--- src/rtl/muldiv_pkg.sv ---
// Shared encodings and helpers for the iterative multiply/divide unit.
package muldiv_pkg;

   typedef enum logic [1:0] {
      OP_MULTU = 2'b00,
      OP_MULT  = 2'b01,
      OP_DIVU  = 2'b10,
      OP_DIV   = 2'b11
   } op_t;

   typedef enum logic [1:0] {
      IDLE = 2'd0,
      RUN  = 2'd1,
      FIX  = 2'd2
   } state_t;

   localparam int ITER = 32;
   localparam int CW   = $clog2(ITER);

   // Magnitude of a two's-complement value when the op is signed, raw otherwise.
   function automatic logic [31:0] mag32(input logic [31:0] v, input logic is_signed);
      return (is_signed && v[31]) ? (~v + 32'd1) : v;
   endfunction

endpackage

--- src/rtl/muldiv_step.sv ---
// One radix-2 iteration: shift-add multiply or restoring shift-subtract divide.
// Multiply acc = {0, hi[31:0], multiplier}; divide acc = {rem[32:0], dividend/quotient}.
module muldiv_step (
   input  logic        is_div,
   input  logic [31:0] opnd,
   input  logic [64:0] acc_in,
   output logic [64:0] acc_out
);

   logic [32:0] sum;
   logic [32:0] shifted;
   logic [32:0] diff;

   always_comb begin
      sum     = acc_in[64:32] + (acc_in[0] ? {1'b0, opnd} : 33'd0);
      shifted = {acc_in[63:32], acc_in[31]};
      diff    = shifted - {1'b0, opnd};
      if (is_div) begin
         // A clear borrow bit means the trial subtraction fits: keep it, quotient bit 1.
         if (!diff[32]) acc_out = {diff, acc_in[30:0], 1'b1};
         else           acc_out = {shifted, acc_in[30:0], 1'b0};
      end else begin
         acc_out = {1'b0, sum, acc_in[31:1]};
      end
   end

endmodule

--- src/rtl/mult_div_unit.sv ---
// Iterative 32x32 multiply/divide with start/busy/done handshake and HI/LO result registers.
// Optional MULDIV_DIVZERO_EN: early divide-by-zero completion and a DivZero flag output.
module mult_div_unit
   import muldiv_pkg::*;
(
   input  logic        clk,
   input  logic        reset,
   input  logic [31:0] A,
   input  logic [31:0] B,
   input  logic [1:0]  Op,
   input  logic        Start,
   output logic        Busy,
   output logic        Done,
   output logic [31:0] HI,
   output logic [31:0] LO
`ifdef MULDIV_DIVZERO_EN
   ,
   output logic        DivZero
`endif
);

   state_t          state, state_nxt;
   logic [CW-1:0]   count;
   op_t             op_q;
   logic [31:0]     opnd_q;
   logic [31:0]     a_raw_q;
   logic [64:0]     acc_q, acc_nxt;
   logic            neg_q, neg_r, dz_q;
   logic            op_is_div;
   logic [31:0]     a_mag, b_mag;
   logic            in_dz;
   logic [63:0]     res;

   assign op_is_div = (op_q == OP_DIVU) || (op_q == OP_DIV);
   assign a_mag     = mag32(A, Op[0]);
   assign b_mag     = mag32(B, Op[0]);
   assign in_dz     = Op[1] && (B == 32'd0);
   assign Busy      = (state != IDLE);

   muldiv_step u_step (
      .is_div  (op_is_div),
      .opnd    (opnd_q),
      .acc_in  (acc_q),
      .acc_out (acc_nxt)
   );

   // NOTE: sequential state uses non-blocking assignments so every flop samples pre-edge values.
   always_ff @(posedge clk or posedge reset) begin
      if (reset) state <= IDLE;
      else       state <= state_nxt;
   end

   // NOTE: every always_comb output gets a default first, so no path can infer a latch.
   always_comb begin
      state_nxt = state;
      case (state)
         IDLE: if (Start) begin
`ifdef MULDIV_DIVZERO_EN
            state_nxt = in_dz ? FIX : RUN;
`else
            state_nxt = RUN;
`endif
         end
         RUN:     if (count == CW'(ITER - 1)) state_nxt = FIX;
         FIX:     state_nxt = IDLE;
         default: state_nxt = IDLE;
      endcase
   end

   // Sign fix-up: whole product, or quotient and remainder independently.
   always_comb begin
      res = acc_q[63:0];
      if (dz_q) begin
         res = {a_raw_q, 32'hFFFF_FFFF};
      end else if (op_is_div) begin
         res = {(neg_r ? -acc_q[63:32] : acc_q[63:32]),
                (neg_q ? -acc_q[31:0]  : acc_q[31:0])};
      end else if (neg_q) begin
         res = -acc_q[63:0];
      end
   end

   // NOTE: the whole datapath is reset, so an aborted op leaves no stale operands behind.
   always_ff @(posedge clk or posedge reset) begin
      if (reset) begin
         count   <= '0;
         op_q    <= OP_MULTU;
         opnd_q  <= '0;
         a_raw_q <= '0;
         acc_q   <= '0;
         neg_q   <= 1'b0;
         neg_r   <= 1'b0;
         dz_q    <= 1'b0;
         Done    <= 1'b0;
         HI      <= '0;
         LO      <= '0;
`ifdef MULDIV_DIVZERO_EN
         DivZero <= 1'b0;
`endif
      end else begin
         Done <= 1'b0;
         case (state)
            IDLE: if (Start) begin
               op_q    <= op_t'(Op);
               a_raw_q <= A;
               dz_q    <= in_dz;
               neg_q   <= Op[0] & (A[31] ^ B[31]);
               neg_r   <= Op[0] & A[31];
               count   <= '0;
               opnd_q  <= Op[1] ? b_mag : a_mag;
               acc_q   <= {33'd0, (Op[1] ? a_mag : b_mag)};
            end
            RUN: begin
               acc_q <= acc_nxt;
               count <= count + 1'b1;
            end
            FIX: begin
               HI   <= res[63:32];
               LO   <= res[31:0];
               Done <= 1'b1;
`ifdef MULDIV_DIVZERO_EN
               DivZero <= dz_q;
`endif
            end
            default: ;
         endcase
      end
   end

endmodule

--- config.mk ---
export PLATFORM = ihp-sg13g2
export DESIGN_NAME = mult_div_unit
export DESIGN_NICKNAME = d
export VERILOG_FILES = /design/src/rtl/muldiv_pkg.sv /design/src/rtl/muldiv_step.sv /design/src/rtl/mult_div_unit.sv
export SDC_FILE = /design/constraint.sdc
export NUM_CORES = 1
export LEC_CHECK = 0
export BUFFER_PORTS_ARGS = -buffer_cell sg13g2_buf_1
export CORE_UTILIZATION = 45
export CTS_BUF_LIST = sg13g2_buf_4 sg13g2_buf_8
export DETAILED_ROUTE_END_ITERATION = 16
export PLACE_DENSITY_LB_ADDON = 0.15
export SLEW_MARGIN = 20
export SYNTH_ARGS = -nofsm -noshare
export SYNTH_HDL_FRONTEND = slang
export SYNTH_SLANG_ARGS = --single-unit
--- constraint.sdc ---
create_clock -name clk -period 5.55 [get_ports clk]
set_clock_uncertainty 0.1 [all_clocks]
set_input_delay 0.8325 -clock clk [delete_from_list [all_inputs] [get_ports clk]]
set_output_delay 0.8325 -clock clk [all_outputs]
set_load 0.02 [all_outputs]
==> After elaboration in Yosys (flattened, before gate mapping) <==
Cells that the tools add are included.
{ "totals": {"reg_bits": 206} }
{ "classes": {"muxes": 20, "addsub": 8, "n_eq_ne": 7, "n_reduce_logical": 11, "bitwise_logic": 5} }
{ "ops": {"columns": ["operator", "count"], "rows": [
  ["$mux W32", 7],
  ["$mux W65", 3],
  ["$mux W64", 3],
  ["$pmux W65 S2", 1],
  ["$add A32 B1 Y32 const B", 2],
  ["$neg A32 Y32", 2],
  ["$neg A64 Y64", 1],
  ["$not A32 Y32", 2],
  ["$add A33 B33 Y33", 1],
  ["$sub A33 B32 Y33", 1],
  ["$logic_not A32 Y1", 1],
  ["$pmux W5 S2", 1],
  ["$eq A2 B2 Y1 const B", 3],
  ["$reduce_and A2 Y1", 3],
  ["$add A5 B1 Y5 const B", 1],
  ["$eq A5 B5 Y1 const B", 1],
  ["$mux W5", 1],
  ["$mux W2", 2],
  ["$ne A2 B2 Y1 const B", 2],
  ["$pmux W2 S2", 1],
  ["$reduce_bool A2 Y1", 2],
  ["$logic_and A1 B1 Y1", 3],
  ["$and A1 B1 Y1", 2],
  ["$eq A2 B1 Y1 const B", 1],
  ["other kinds (4)", 4]
]} }

==> Longest topological paths before layout <==
Gate-level depths: netlist (run 1).
{ "depth": {"ltp_word": 6, "depth_mapped": 20, "ltp_nobuf": 13} }

==> Modules after synthesis <==
From an unflattened synthesis (run 1), not the netlist that was laid out.
{ "hier_totals": {"cells_unflattened": 2241, "area_unflattened_um2": 30846.0} }
{ "by_module_without_submodules": {"columns": ["module", "n_inst", "area_each_um2", "cells_each", "seq_area_each_um2"], "rows": [
  ["mult_div_unit", 1, 20838.5, 1299, 10042.7],
  ["muldiv_step", 1, 10007.5, 942, 0.0]
]} }

==> Worst setup path after synthesis (run 1) <==
Ideal clock, no wire load.
{ "synth_timing": {"path_type": "in2reg", "start": "input port B[0]", "end": "register acc_q[31]", "setup_ns": 0.127, "path_stages": 16, "t_arrival_ns": 2.749, "setup_slack_ns": 2.575, "path_cell_list": "buf_16 -> nor4_2 -> nand4_1 -> nor4_2 -> nand4_1 -> or4_1 -> buf_4 -> nor3_2 -> nand3_1 -> buf_4 -> nor4_2 -> nor2b_2 -> nor2b_2 -> o21ai_1 -> mux2_1 -> o21ai_1"} }
{ "synth_between": {"elab_chain_cells": 6} }
{ "synth_lines": {"columns": ["item", "line", "text"], "rows": [
  ["start, declared", "mult_div_unit.sv:9", "input logic [31:0] B,"],
  ["$not A32 Y32", "muldiv_pkg.sv:22", "return (is_signed && v[31]) ? (~v + 32'd1) : v;"],
  ["$add A32 B1 Y32", "muldiv_pkg.sv:22", null],
  ["$mux W32", "muldiv_pkg.sv:22", null],
  ["$mux W32", "mult_div_unit.sv:111", "acc_q <= {33'd0, (Op[1] ? a_mag : b_mag)};"],
  ["$mux W65", "mult_div_unit.sv:103", "IDLE: if (Start) begin"],
  ["$pmux W65 S2", "mult_div_unit.sv:102", "case (state)"],
  ["end signal, assigned", "mult_div_unit.sv:111", null],
  ["end signal, assigned", "mult_div_unit.sv:114", "acc_q <= acc_nxt;"],
  ["end, declared", "mult_div_unit.sv:27", "logic [64:0] acc_q, acc_nxt;"]
]} }
No other way between the ends. The select of a mux whose other input is x is not followed.
A chain may end at the register's enable or synchronous reset.

==> Final worst setup path (run 1) <==
{ "layout_timing": {"start": "register acc_q[33]", "end": "register acc_q[57]"} }
{ "layout_between": {"elab_chain_cells": 4, "word_cells_on_any_way": 5, "cone_classes": "add/sub: 2; mux: 3"} }
{ "layout_lines": {"columns": ["item", "line", "text"], "rows": [
  ["$sub A33 B32 Y33", "muldiv_step.sv:17", "diff = shifted - {1'b0, opnd};"],
  ["$mux W65", "muldiv_step.sv:20", "if (!diff[32]) acc_out = {diff, acc_in[30:0], 1'b1};"],
  ["$mux W65 (*)", "muldiv_step.sv:18", "if (is_div) begin"],
  ["$pmux W65 S2 (*)", "mult_div_unit.sv:102", null]
]} }
Mark *: on every way between the ends. The rest lies on a longest branch, timed or not.

==> results of run 1 <==
-- worst max path at each step --
| stage | slack (ps) | cells after the start | startpoint | end |
|---|---|---|---|---|
| after floorplan | 940 | 1 | reset | Done$_DFF_PP0_ |
| after global placement | 2150 | 14 | B[0] | acc_q[31]$_DFFE_PP0P_ |
| after detailed placement | 2090 | 14 | B[0] | acc_q[31]$_DFFE_PP0P_ |
| after CTS | 2110 | 15 | acc_q[33]$_DFFE_PP0P_ | acc_q[57]$_DFFE_PP0P_ |
| after global routing | 1750 | 13 | acc_q[0]$_DFFE_PP0P_ | HI[24]$_DFFE_PP0P_ |
| final | 2090 | 15 | acc_q[33]$_DFFE_PP0P_ | acc_q[57]$_DFFE_PP0P_ |
-- sequential cells by signal, indices dropped and copies added (netlist names), 2 cells and up --
| signal | count |
|---|---|
| LO | 32 |
| count | 5 |
| a_raw_q | 32 |
| state | 2 |
| acc_q | 65 |
| HI | 32 |
| opnd_q | 32 |
-- logic make-up after synthesis --
logic type	after synthesis
flops	205
compound gates	596
simple gates	891
xor+xnor	235
buf+inv	399
mux	69
-- area by class of cell --
cell class | instances | area (µm²)
Multi-Input combinational cell | 1791 | 18100
Clock inverter | 2 | 12.7
Fill cell | 4280 | 36400
Timing Repair Buffer | 364 | 2650
Inverter | 111 | 604
Clock buffer | 33 | 778
Sequential cell | 205 | 10000
-- synth_stat cells, types with 34 or more instances --
| cell type | instances | area [µm²] |
|---|---|---|
| nor3_1 | 61 | 553 |
| mux2_1 | 69 | 1250 |
| nand2_1 | 304 | 2210 |
| dfrbpq_1 | 205 | 10000 |
| inv_1 | 111 | 604 |
| o21ai_1 | 286 | 2590 |
| xor2_1 | 76 | 1100 |
| nand3_1 | 61 | 553 |
| buf_1 | 227 | 1650 |
| a221oi_1 | 40 | 581 |
| nor2_1 | 201 | 1460 |
| a22oi_1 | 88 | 955 |
| nor2b_1 | 62 | 562 |
| nand2b_1 | 55 | 499 |
| and2_1 | 34 | 308 |
| xnor2_1 | 159 | 2310 |
| a21oi_1 | 151 | 1370 |
-- worst min-delay path, cell delays in order, from the launching register on --
cell,delay (ps)
dfrbpq_1,180
nand2_1,30
o21ai_1,40
-- power breakdown --
group / switching (mW) / internal, mW
registers: 0.416 / 2.72
logic: 2.70 / 1.75
clock network: 0.403 / 0.440
total: 3.52 / 4.91
-- per-layer routing --
metal,global-route usage,wire (µm),vias up
Metal1,-,-,8388
Metal2,0.287,40200,8106
Metal3,0.192,37100,643
Metal4,0.00334,4430,5
Metal5,0,51,-
-- placed cells by master, fill, tap and decap left out, types with 62 or more instances in the layout --
master / n
buf_1: 362
nand2_1: 304
xor2_1: 76
o21ai_1: 286
mux2_1: 69
a22oi_1: 88
a21oi_1: 151
xnor2_1: 159
nor2_1: 201
nor2b_1: 62
inv_1: 112
dfrbpq_1: 205
-- stage by stage --
stage          worst slack, ps  power, mW   util  instances  hold slack [ps]
6_report                  2090       8.43  0.469       2506              181
5_1_grt                   1750       9.01  0.469       2506              198
4_1_cts                   2110       8.37  0.469       2506              185
3_3_place_gp              2150       7.46  0.458       2471              170
3_5_place_dp              2090       7.51  0.458       2471              175
2_1_floorplan              936       6.52      -       2395              160
==> flow_metrics.py, run 1 <==
metrics = {
    "route": {
        "ant_nets": 0,
        "vias_per_cell": 6.84,
        "firstDrtPassIters": 5,
        "vias": 17142,
        "drt-wirelength-per-cell_um": 32.6,
        "wl_um": 81800,
        "drt_iter0_markers": 1180,
        "route.detailed.drc": 0,
    },
    "clock_tree": {
        "postCtsSetupBuffers": 0,
        "cts_buffers": 31,
        "cts_max_level": 2,
        "cts_tree": "built",
        "clockBufferDepth": 3,
        "ctsHoldBuffers": 0,
        "ctsResizeCount": 0,
        "clkSlewWorstSetupHoldPaths_ps": 40,
        "clock_sinks": 205,
        "insertion_delay_ps": 290,
        "cts_root_buffer": "buf_8",
    },
    "synth": {
        "ys_ff_latch": 205,
        "synth.area.mux_share": 0.0400,
        "synth_ff_type": "dfrbpq_1",
        "yosysUniqueCellTypes": 35,
        "avgSynthCellArea_um2": 13.1,
        "synthCells": 2395,
        "synth_area_mm2": 0.0313,
        "yosysSeqAreaShare": 0.321,
        "ys_warn_count": 1,
        "synth_nets": 2464,
        "synth_comb_area_leader": "simple AND/OR/NAND/NOR gates",
        "synth_simple_gate_area_frac": 0.241,
        "synth-xor-area-share": 0.109,
        "synth-compound-area-share": 0.188,
    },
    "placed_design": {
        "portBuffers": 134,
        "dpl_cell_area_mm2": 0.0314,
        "place_hpwl_um": 67000,
        "place_congestion": 0.551,
    },
    "sta": {
        "setup_tns_ps": 0,
        "setup_violations": 0,
        "worst_pin_slew_ps": 845,
        "timing.fmax_mhz": 289,
        "relSlewSlack": 0.663,
        "finalHoldViolCount": 0,
        "rsz0062_at_grt": "false",
        "drv_fanout": 0,
        "post-route-min-period_ps": 3460,
        "drv_slew": 0,
        "final.period_utilization": 0.624,
    },
    "cells_and_area": {
        "design_area_mm2": 0.0322,
        "antenna_cells": 0,
        "syn2layout_area_growth_pct": 2.85,
        "drive_gt1_frac": 0.0211,
        "fin_nets": 2573,
    },
    "floorplan": {
        "die-width_um": 299,
        "die_area_mm2": 0.0892,
        "coreArea_mm2": 0.0686,
        "row_count": 69,
        "die_h_um": 299,
        "start_util": 0.456,
        "taps": 0,
        "io_pins": 135,
    },
    "critical_path": {
        "r2r_cells": 15,
        "crit_family": "compound AO/OA/AOI/OAI gates",
        "cp_data_arrival_time_ps": 3510,
        "r2r-start": "acc_q[33]$_DFFE_PP0P_",
        "reg2reg_slack_ps": 2090,
        "path_cells": "inv_1 > a221oi_1 > o21ai_1 > a221oi_1 > nand3_1 > nand3_1 > a221oi_1 > a21oi_1 > or3_1 > nand4_1 > buf_1 > buf_1 > nand3_1 > a21o_1 > nand4_1",
        "cpMaxStageDelayCell": "nand4_1",
        "cp_slowest_stage_delay_ps": 410,
        "critPathRequiredTime_ps": 5600,
        "critPathKind": "flop to flop",
        "critPathLaunchType": "flop",
        "endpoint_kind": "flop",
        "critPathMaxFanout": 8,
        "r2r_end": "acc_q[57]$_DFFE_PP0P_",
        "crit_buf_inv": 3,
    },
    "global_route": {
        "grt_first_pass_wirelength_um": 123000,
        "grt_max_degree": 9,
        "overflow": 0,
        "grt_pass1_vias": 16753,
        "track_usage": 0.118,
        "grt_antenna_before_repair": 0,
    },
    "hold_path": {
        "min-delay-start": "HI[8]$_DFFE_PP0P_",
        "hp-class": "flop to flop",
        "hold_path_end": "HI[8]$_DFFE_PP0P_",
        "min_delay_path_depth": 2,
    },
    "pwr": {
        "powerDensity_mw_per_mm2": 262,
        "ir_drop_mv": 5.11,
        "cellLeakagePower_nw": 2390,
    },
    "flow_run": {
        "drv_cap": 0,
    },
    "outcome": {
        "outcome": "completed",
    },
}
(Power assumes the default switching activity.)
==> run 2, diff against run 1 <==
--- a/config.mk
+++ b/config.mk
@@ -5,6 +5,7 @@
 export SDC_FILE = /design/constraint.sdc
 export NUM_CORES = 1
 export LEC_CHECK = 0
+export ABC_AREA = 1
 export BUFFER_PORTS_ARGS = -buffer_cell sg13g2_buf_1
 export CORE_UTILIZATION = 45
 export CTS_BUF_LIST = sg13g2_buf_4 sg13g2_buf_8
==> constraint.sdc (replaced) <==
create_clock -name clk -period 3.12 [get_ports clk]
set_clock_uncertainty 0.1 [all_clocks]
set_input_delay 0.468 -clock clk [delete_from_list [all_inputs] [get_ports clk]]
set_output_delay 0.468 -clock clk [all_outputs]
set_load 0.02 [all_outputs]
==> run 2 against run 1 <==
  * The run now ends with setup timing unresolved
  * Design area increased by 2.2%
  * Worst hold slack improved by 6.8 ps
  * Maximum frequency decreased by 6.3%
  * Die area decreased by 10%
  * Sequential share of layout area decreased by 0.64 points
  * Flip-flop and latch count unchanged
  * Setup slack got worse by 2700 ps
==> flow_metrics.py, run 2 <==
metrics = {
    "critical_path": {
        "crit_top_cell": "nor2_2",
        "cpMaxStageDelayCell": "dfrbpq_2",
        "critPathKind": "flop to flop",
        "endpoint_kind": "flop",
        "critPathLaunchType": "flop",
        "critPathRequiredTime_ps": 3170,
        "cp_slowest_stage_delay_ps": 190,
        "r2r_cells": 45,
        "cp_data_arrival_time_ps": 3740,
        "critPathMaxFanout": 4,
    },
    "cells_and_area": {
        "drive_gt1_frac": 0.102,
        "syn2layout_area_growth_pct": 19.1,
        "nFillCells": 3688,
        "final_common_cell": "buf_1",
        "regMostFlops": "acc_q",
        "mostFrequentLayoutCells": "617 x buf_1, 295 x inv_1, 282 x nand2_1",
        "antenna_cells": 0,
        "fin_nets": 2838,
        "largest_reg_flops": 65,
    },
    "pwr": {
        "ir_drop_mv": 24.3,
        "cellLeakagePower_nw": 1870,
        "pwr-share-seq": 0.366,
        "combPwrFrac": 0.540,
        "switchingPower_mw": 6.90,
        "power.share.switching": 0.419,
        "powerDensity_mw_per_mm2": 502,
        "p_int_mw": 9.58,
        "clock_power_share": 0.094,
    },
    "clock_tree": {
        "cts_buffers": 32,
        "cts_root_buffer": "buf_8",
        "clkSlewWorstSetupHoldPaths_ps": 30,
        "cts_max_level": 2,
        "clockBufferDepth": 3,
        "insertion_delay_ps": 290,
        "cts_tree": "built",
        "clock_sinks": 205,
    },
    "flow_run": {
        "drv_cap": 0,
    },
    "global_route": {
        "grt_antenna_before_repair": 0,
        "grt_max_degree": 9,
        "track_usage": 0.128,
        "grt_pass1_vias": 16849,
        "grt_first_pass_wirelength_um": 119000,
        "overflow": 0,
    },
    "sta": {
        "relSlewSlack": 0.777,
        "setup_violations": 35,
        "timing.fmax_mhz": 271,
        "final.period_utilization": 1.18,
        "rsz0062_at_grt": "true",
        "drv_fanout": 0,
        "drv_slew": 0,
        "post-route-min-period_ps": 3700,
        "setup_ws_ps": -577,
        "finalHoldViolCount": 0,
        "worst_pin_slew_ps": 559,
        "hold_ws_ps": 188,
        "setup_tns_ps": -15290,
    },
    "hold_path": {
        "min_delay_path_depth": 2,
        "hp-class": "flop to flop",
    },
    "synth": {
        "synth_ff_type": "dfrbpq_1",
        "synth_top_area_frac": 0.364,
        "synth_most_common_cell": "nand2_1",
        "avgSynthCellArea_um2": 12.4,
        "ys_top_cells_by_area": "dfrbpq_1 36%, nand2_1 9.4%, xnor2_1 6.8%",
        "yosysTopAreaCell": "dfrbpq_1",
        "synthTopCellsByCount": "357 x nand2_1, 294 x inv_1, 226 x nor2_1",
        "ys_ff_latch": 205,
        "synthCells": 2234,
        "yosysUniqueCellTypes": 36,
        "synth_nets": 2303,
        "ys_warn_count": 1,
        "yosysSeqAreaShare": 0.364,
        "synth_area_mm2": 0.0276,
    },
    "floorplan": {
        "die-width_um": 283,
        "io_pins": 135,
        "start_util": 0.455,
        "die_area_mm2": 0.0799,
        "coreArea_mm2": 0.0607,
        "die_h_um": 283,
        "row_count": 65,
        "taps": 0,
    },
    "outcome": {
        "outcome": "finished, violations left",
        "violations": "setup timing",
    },
    "placed_design": {
        "place_congestion": 0.561,
        "portBuffers": 134,
        "place_hpwl_um": 63400,
    },
    "route": {
        "drt-wirelength-per-cell_um": 28.7,
        "route.detailed.drc": 0,
        "drt_iter0_markers": 1126,
        "wl_um": 79500,
        "ant_nets": 0,
        "vias_per_cell": 6.16,
        "vias": 17087,
        "firstDrtPassIters": 5,
    },
}
[run 2: cell count changes after synthesis, sizes merged, moves of 50 or more]
cell	delta
o21ai	-82
mux2	-62
inv	+197
nand2	+65
nor2	+50
xor2	-56
nand3	+52
buf	-119
[run 2: cell families after synthesis]
group                  count (synthesis)  synth area share
buffers and inverters                477             0.113
AND/OR/NAND/NOR                      872             0.255
multiplexers                           7           0.00460
AO/OA/AOI/OAI                        524             0.185
XOR/XNOR                             149            0.0783
flip-flops                           205             0.364
[run 2: worst max-delay path, delay by kind of cell, from the launching register on]
| family | cells | cell delay (ps) |
|---|---|---|
| compound gates | 1 | 80 |
| buf+inv | 11 | 700 |
| flops | 1 | 190 |
| simple gates | 33 | 2480 |
[run 2: power by group through the flow]
stage | clock network (mW) | logic [mW] | registers (mW)
finish | 1.55 | 8.90 | 6.04
floorplan | 0 | 5.37 | 5.85
global route | 1.64 | 9.78 | 6.15
CTS | 1.54 | 8.06 | 6.03
global placement | 0 | 7.64 | 6.05
detailed placement | 0 | 7.76 | 6.06
[run 2: through the flow]
step           cell area (µm²)  total power, mW  setup slack [ps]  std cells  utilization
6_report                 32900             16.5              -577       2775        0.541
5_1_grt                  32900             17.6              -796       2775        0.541
4_1_cts                  32200             15.6              -240       2771        0.530
3_5_place_dp             30000             13.8              -291       2583        0.494
3_3_place_gp             30000             13.7              -211       2583        0.494
2_1_floorplan            27600             11.2             -21.0       2234            -
[run 2: layout make-up]
cell class | instances | area (µm²) | share of cell area
sequential | 205 | 10100 | 0.306
inverter | 308 | 1740 | 0.0530
clock buffer | 34 | 802 | 0.0244
clock inverter | 6 | 36.3 | 0.00110
timing repair buffer | 670 | 5310 | 0.161
multi-input combinational | 1552 | 14900 | 0.454
[run 2: path summary, 6_finish.rpt]
| kind | startpoint | end | slack [ps] |
|---|---|---|---|
| max | acc_q[0]$_DFFE_PP0P_ | HI[29]$_DFFE_PP0P_ | -580 |
| min | HI[16]$_DFFE_PP0P_ | HI[16]$_DFFE_PP0P_ | 190 |
| max reg2reg | acc_q[0]$_DFFE_PP0P_ | HI[29]$_DFFE_PP0P_ | -580 |
| min reg2reg | HI[16]$_DFFE_PP0P_ | HI[16]$_DFFE_PP0P_ | 190 |
| max in group asynchronous | reset | HI[29]$_DFFE_PP0P_ | 1690 |
| min in group asynchronous | reset | HI[6]$_DFFE_PP0P_ | 590 |
[run 2: what timing repair did]
item / 4_1_cts / 5_1_grt
endpoints found under the setup margin: 66 / 84
hold buffers: 0 / 0
setup buffers: 149 / 44
pin swaps: 11 / 50
resized for setup: 48 / 146
[run 2: metal layers]
layer,track usage,vias up,share of wire,wire (µm)
Metal1,-,8460,-,-
Metal5,0,-,0.00077,61
Metal2,0.302,7985,0.48,38400
Metal3,0.209,632,0.46,36300
Metal4,0.00823,10,0.061,4830
==> run 3, diff against run 2 <==
--- a/config.mk
+++ b/config.mk
@@ -6,7 +6,7 @@
 export NUM_CORES = 1
 export LEC_CHECK = 0
 export ABC_AREA = 1
-export BUFFER_PORTS_ARGS = -buffer_cell sg13g2_buf_1
+export BUFFER_PORTS_ARGS = -buffer_cell sg13g2_buf_2
 export CORE_UTILIZATION = 45
 export CTS_BUF_LIST = sg13g2_buf_4 sg13g2_buf_8
 export DETAILED_ROUTE_END_ITERATION = 16
==> run 3 against run 2 <==
  * The flow still finishes with violations (setup timing)
  * Sequential power about the same
  * Non-clock buffer count decreased by 22
  * Highest routed layer unchanged
  * Core utilization decreased by 0.15 points
  * Register-to-register slack gained 90 ps
  * Critical endpoint is now HI[28]$_DFFE_PP0P_
  * Flip-flop and latch count unchanged
  * Critical path depth decreased by 1
  * Setup slack improved by 89 ps
  * Die area is the same
  * Routed wire length fell by 0.90%
  * Maximum frequency up 2.5%
==> flow_metrics.py, run 3 (same netlist as run 2, synthesis figures left out) <==
metrics = {
    "cells_and_area": {
        "fin_nets": 2816,
        "drive_gt1_frac": 0.127,
        "nFillCells": 3636,
        "final_common_cell": "buf_1",
        "syn2layout_area_growth_pct": 18.8,
        "largest_reg_flops": 65,
        "design_area_mm2": 0.0328,
        "regArea_mm2": 0.0100,
        "mostFrequentLayoutCells": "467 x buf_1, 329 x nand2_1, 291 x inv_1",
        "multi_input_area_mm2": 0.0147,
        "antenna_cells": 0,
        "regMostFlops": "acc_q",
    },
    "floorplan": {
        "start_util": 0.455,
        "die-width_um": 283,
        "die_area_mm2": 0.0799,
        "taps": 0,
        "die_h_um": 283,
        "coreArea_mm2": 0.0607,
        "row_count": 65,
        "io_pins": 135,
    },
    "critical_path": {
        "crit_buf_inv": 11,
        "critPathMaxFanout": 3,
        "worstSetupStartpoint": "acc_q[0]$_DFFE_PP0P_",
        "critPathLaunchType": "flop",
        "critPathKind": "flop to flop",
        "crit_top_cell": "nor2_2",
        "cpMaxStageDelayCell": "dfrbpq_1",
        "cp-endpoint": "HI[28]$_DFFE_PP0P_",
        "critPathRequiredTime_ps": 3190,
        "endpoint_kind": "flop",
        "r2r_end": "HI[28]$_DFFE_PP0P_",
        "cp_data_arrival_time_ps": 3680,
        "r2r-start": "acc_q[0]$_DFFE_PP0P_",
        "r2r_cells": 44,
        "cp_slowest_stage_delay_ps": 180,
        "path_depth": 44,
        "reg2reg_slack_ps": -490,
        "crit_family": "simple AND/OR/NAND/NOR gates",
    },
    "placed_design": {
        "portBuffers": 134,
        "place_hpwl_um": 63200,
        "dp_slack_ps": -313,
        "place_congestion": 0.579,
        "dpl_cell_area_mm2": 0.0305,
    },
    "route": {
        "ant_nets": 0,
        "vias_per_cell": 6.19,
        "wl_um": 78800,
        "vias": 17035,
        "firstDrtPassIters": 5,
        "drt-wirelength-per-cell_um": 28.7,
        "drt_iter0_markers": 1129,
        "route.detailed.drc": 0,
    },
    "clock_tree": {
        "cts_tree": "built",
        "cts_buffers": 32,
        "cts_max_level": 2,
        "clock_sinks": 205,
        "insertion_delay_ps": 290,
        "clockBufferDepth": 3,
        "clkSlewWorstSetupHoldPaths_ps": 30,
        "cts_root_buffer": "buf_8",
    },
    "sta": {
        "drv_slew": 0,
        "rsz0062_at_grt": "true",
        "setup_ws_ps": -488,
        "setup_violations": 66,
        "timing.fmax_mhz": 277,
        "hold_ws_ps": 194,
        "final.period_utilization": 1.16,
        "post-route-min-period_ps": 3610,
        "finalHoldViolCount": 0,
        "drv_fanout": 0,
        "relSlewSlack": 0.820,
        "worst_pin_slew_ps": 450,
        "setup_tns_ps": -14470,
    },
    "global_route": {
        "overflow": 0,
        "grt_antenna_before_repair": 0,
        "grt_pass1_vias": 16636,
        "track_usage": 0.127,
        "grt_max_degree": 9,
        "grt_first_pass_wirelength_um": 117000,
    },
    "pwr": {
        "ir_drop_mv": 12.9,
        "cellLeakagePower_nw": 1900,
        "powerDensity_mw_per_mm2": 491,
    },
    "outcome": {
        "violations": "setup timing",
        "outcome": "finished, violations left",
    },
    "hold_path": {
        "min-delay-start": "HI[9]$_DFFE_PP0P_",
        "hp-class": "flop to flop",
    },
    "flow_run": {
        "drv_cap": 0,
    },
}
[run 3: cell count changes in the layout (fill, tap and decap cells not counted), sizes merged]
cell and delta:
inv -3, buf -22
[run 3: layer usage]
layer | vias up | track usage | wire length [µm]
Metal1 | 8427 | - | -
Metal2 | 7923 | 0.298 | 37500
Metal3 | 670 | 0.208 | 35900
Metal4 | 15 | 0.00925 | 5260
Metal5 | - | 0 | 91
[run 3: where the power goes]
part / total (mW) / switching (mW) / internal (mW)
clock: 1.55 / 0.734 / 0.811
combinational: 8.49 / 5.22 / 3.28
sequential: 6.07 / 0.752 / 5.32
[run 3: metrics by stage]
stage	util	std cells	power, mW
3_3_place_gp	0.502	2606	13.9
4_1_cts	0.532	2743	15.8
6_report	0.540	2750	16.1
2_1_floorplan	-	2234	11.2
5_1_grt	0.540	2750	17.2
3_5_place_dp	0.502	2606	14.0
[run 3: cell type report]
cell class,instances,area share
Sequential cell,205,0.306
Clock inverter,3,0.000885
Inverter,308,0.0535
Clock buffer,34,0.0245
Multi-Input combinational cell,1552,0.449
Timing Repair Buffer,648,0.166
[run 3: worst min path at each step]
stage	end	slack [ps]	depth (start not counted)
after floorplan	acc_q[64]$_DFFE_PP0P_	170	2
after global placement	HI[9]$_DFFE_PP0P_	180	2
after detailed placement	HI[7]$_DFFE_PP0P_	190	2
after CTS	HI[7]$_DFFE_PP0P_	200	2
after global routing	count[3]$_DFFE_PP0P_	200	2
final	HI[9]$_DFFE_PP0P_	190	2
[run 3: what timing repair did]
action,4_1_cts,5_1_grt
gates resized for setup,46,77
setup buffers,101,28
pin swaps,11,41
hold buffers,0,0
gates cloned,0,0
hold endpoints to repair,0,0
endpoints found under the setup margin,66,84
[run 3: worst min-delay path: stages (launching register included)]
cell      delay, ps
dfrbpq_1        180
nand2_1          40
o21ai_1          40
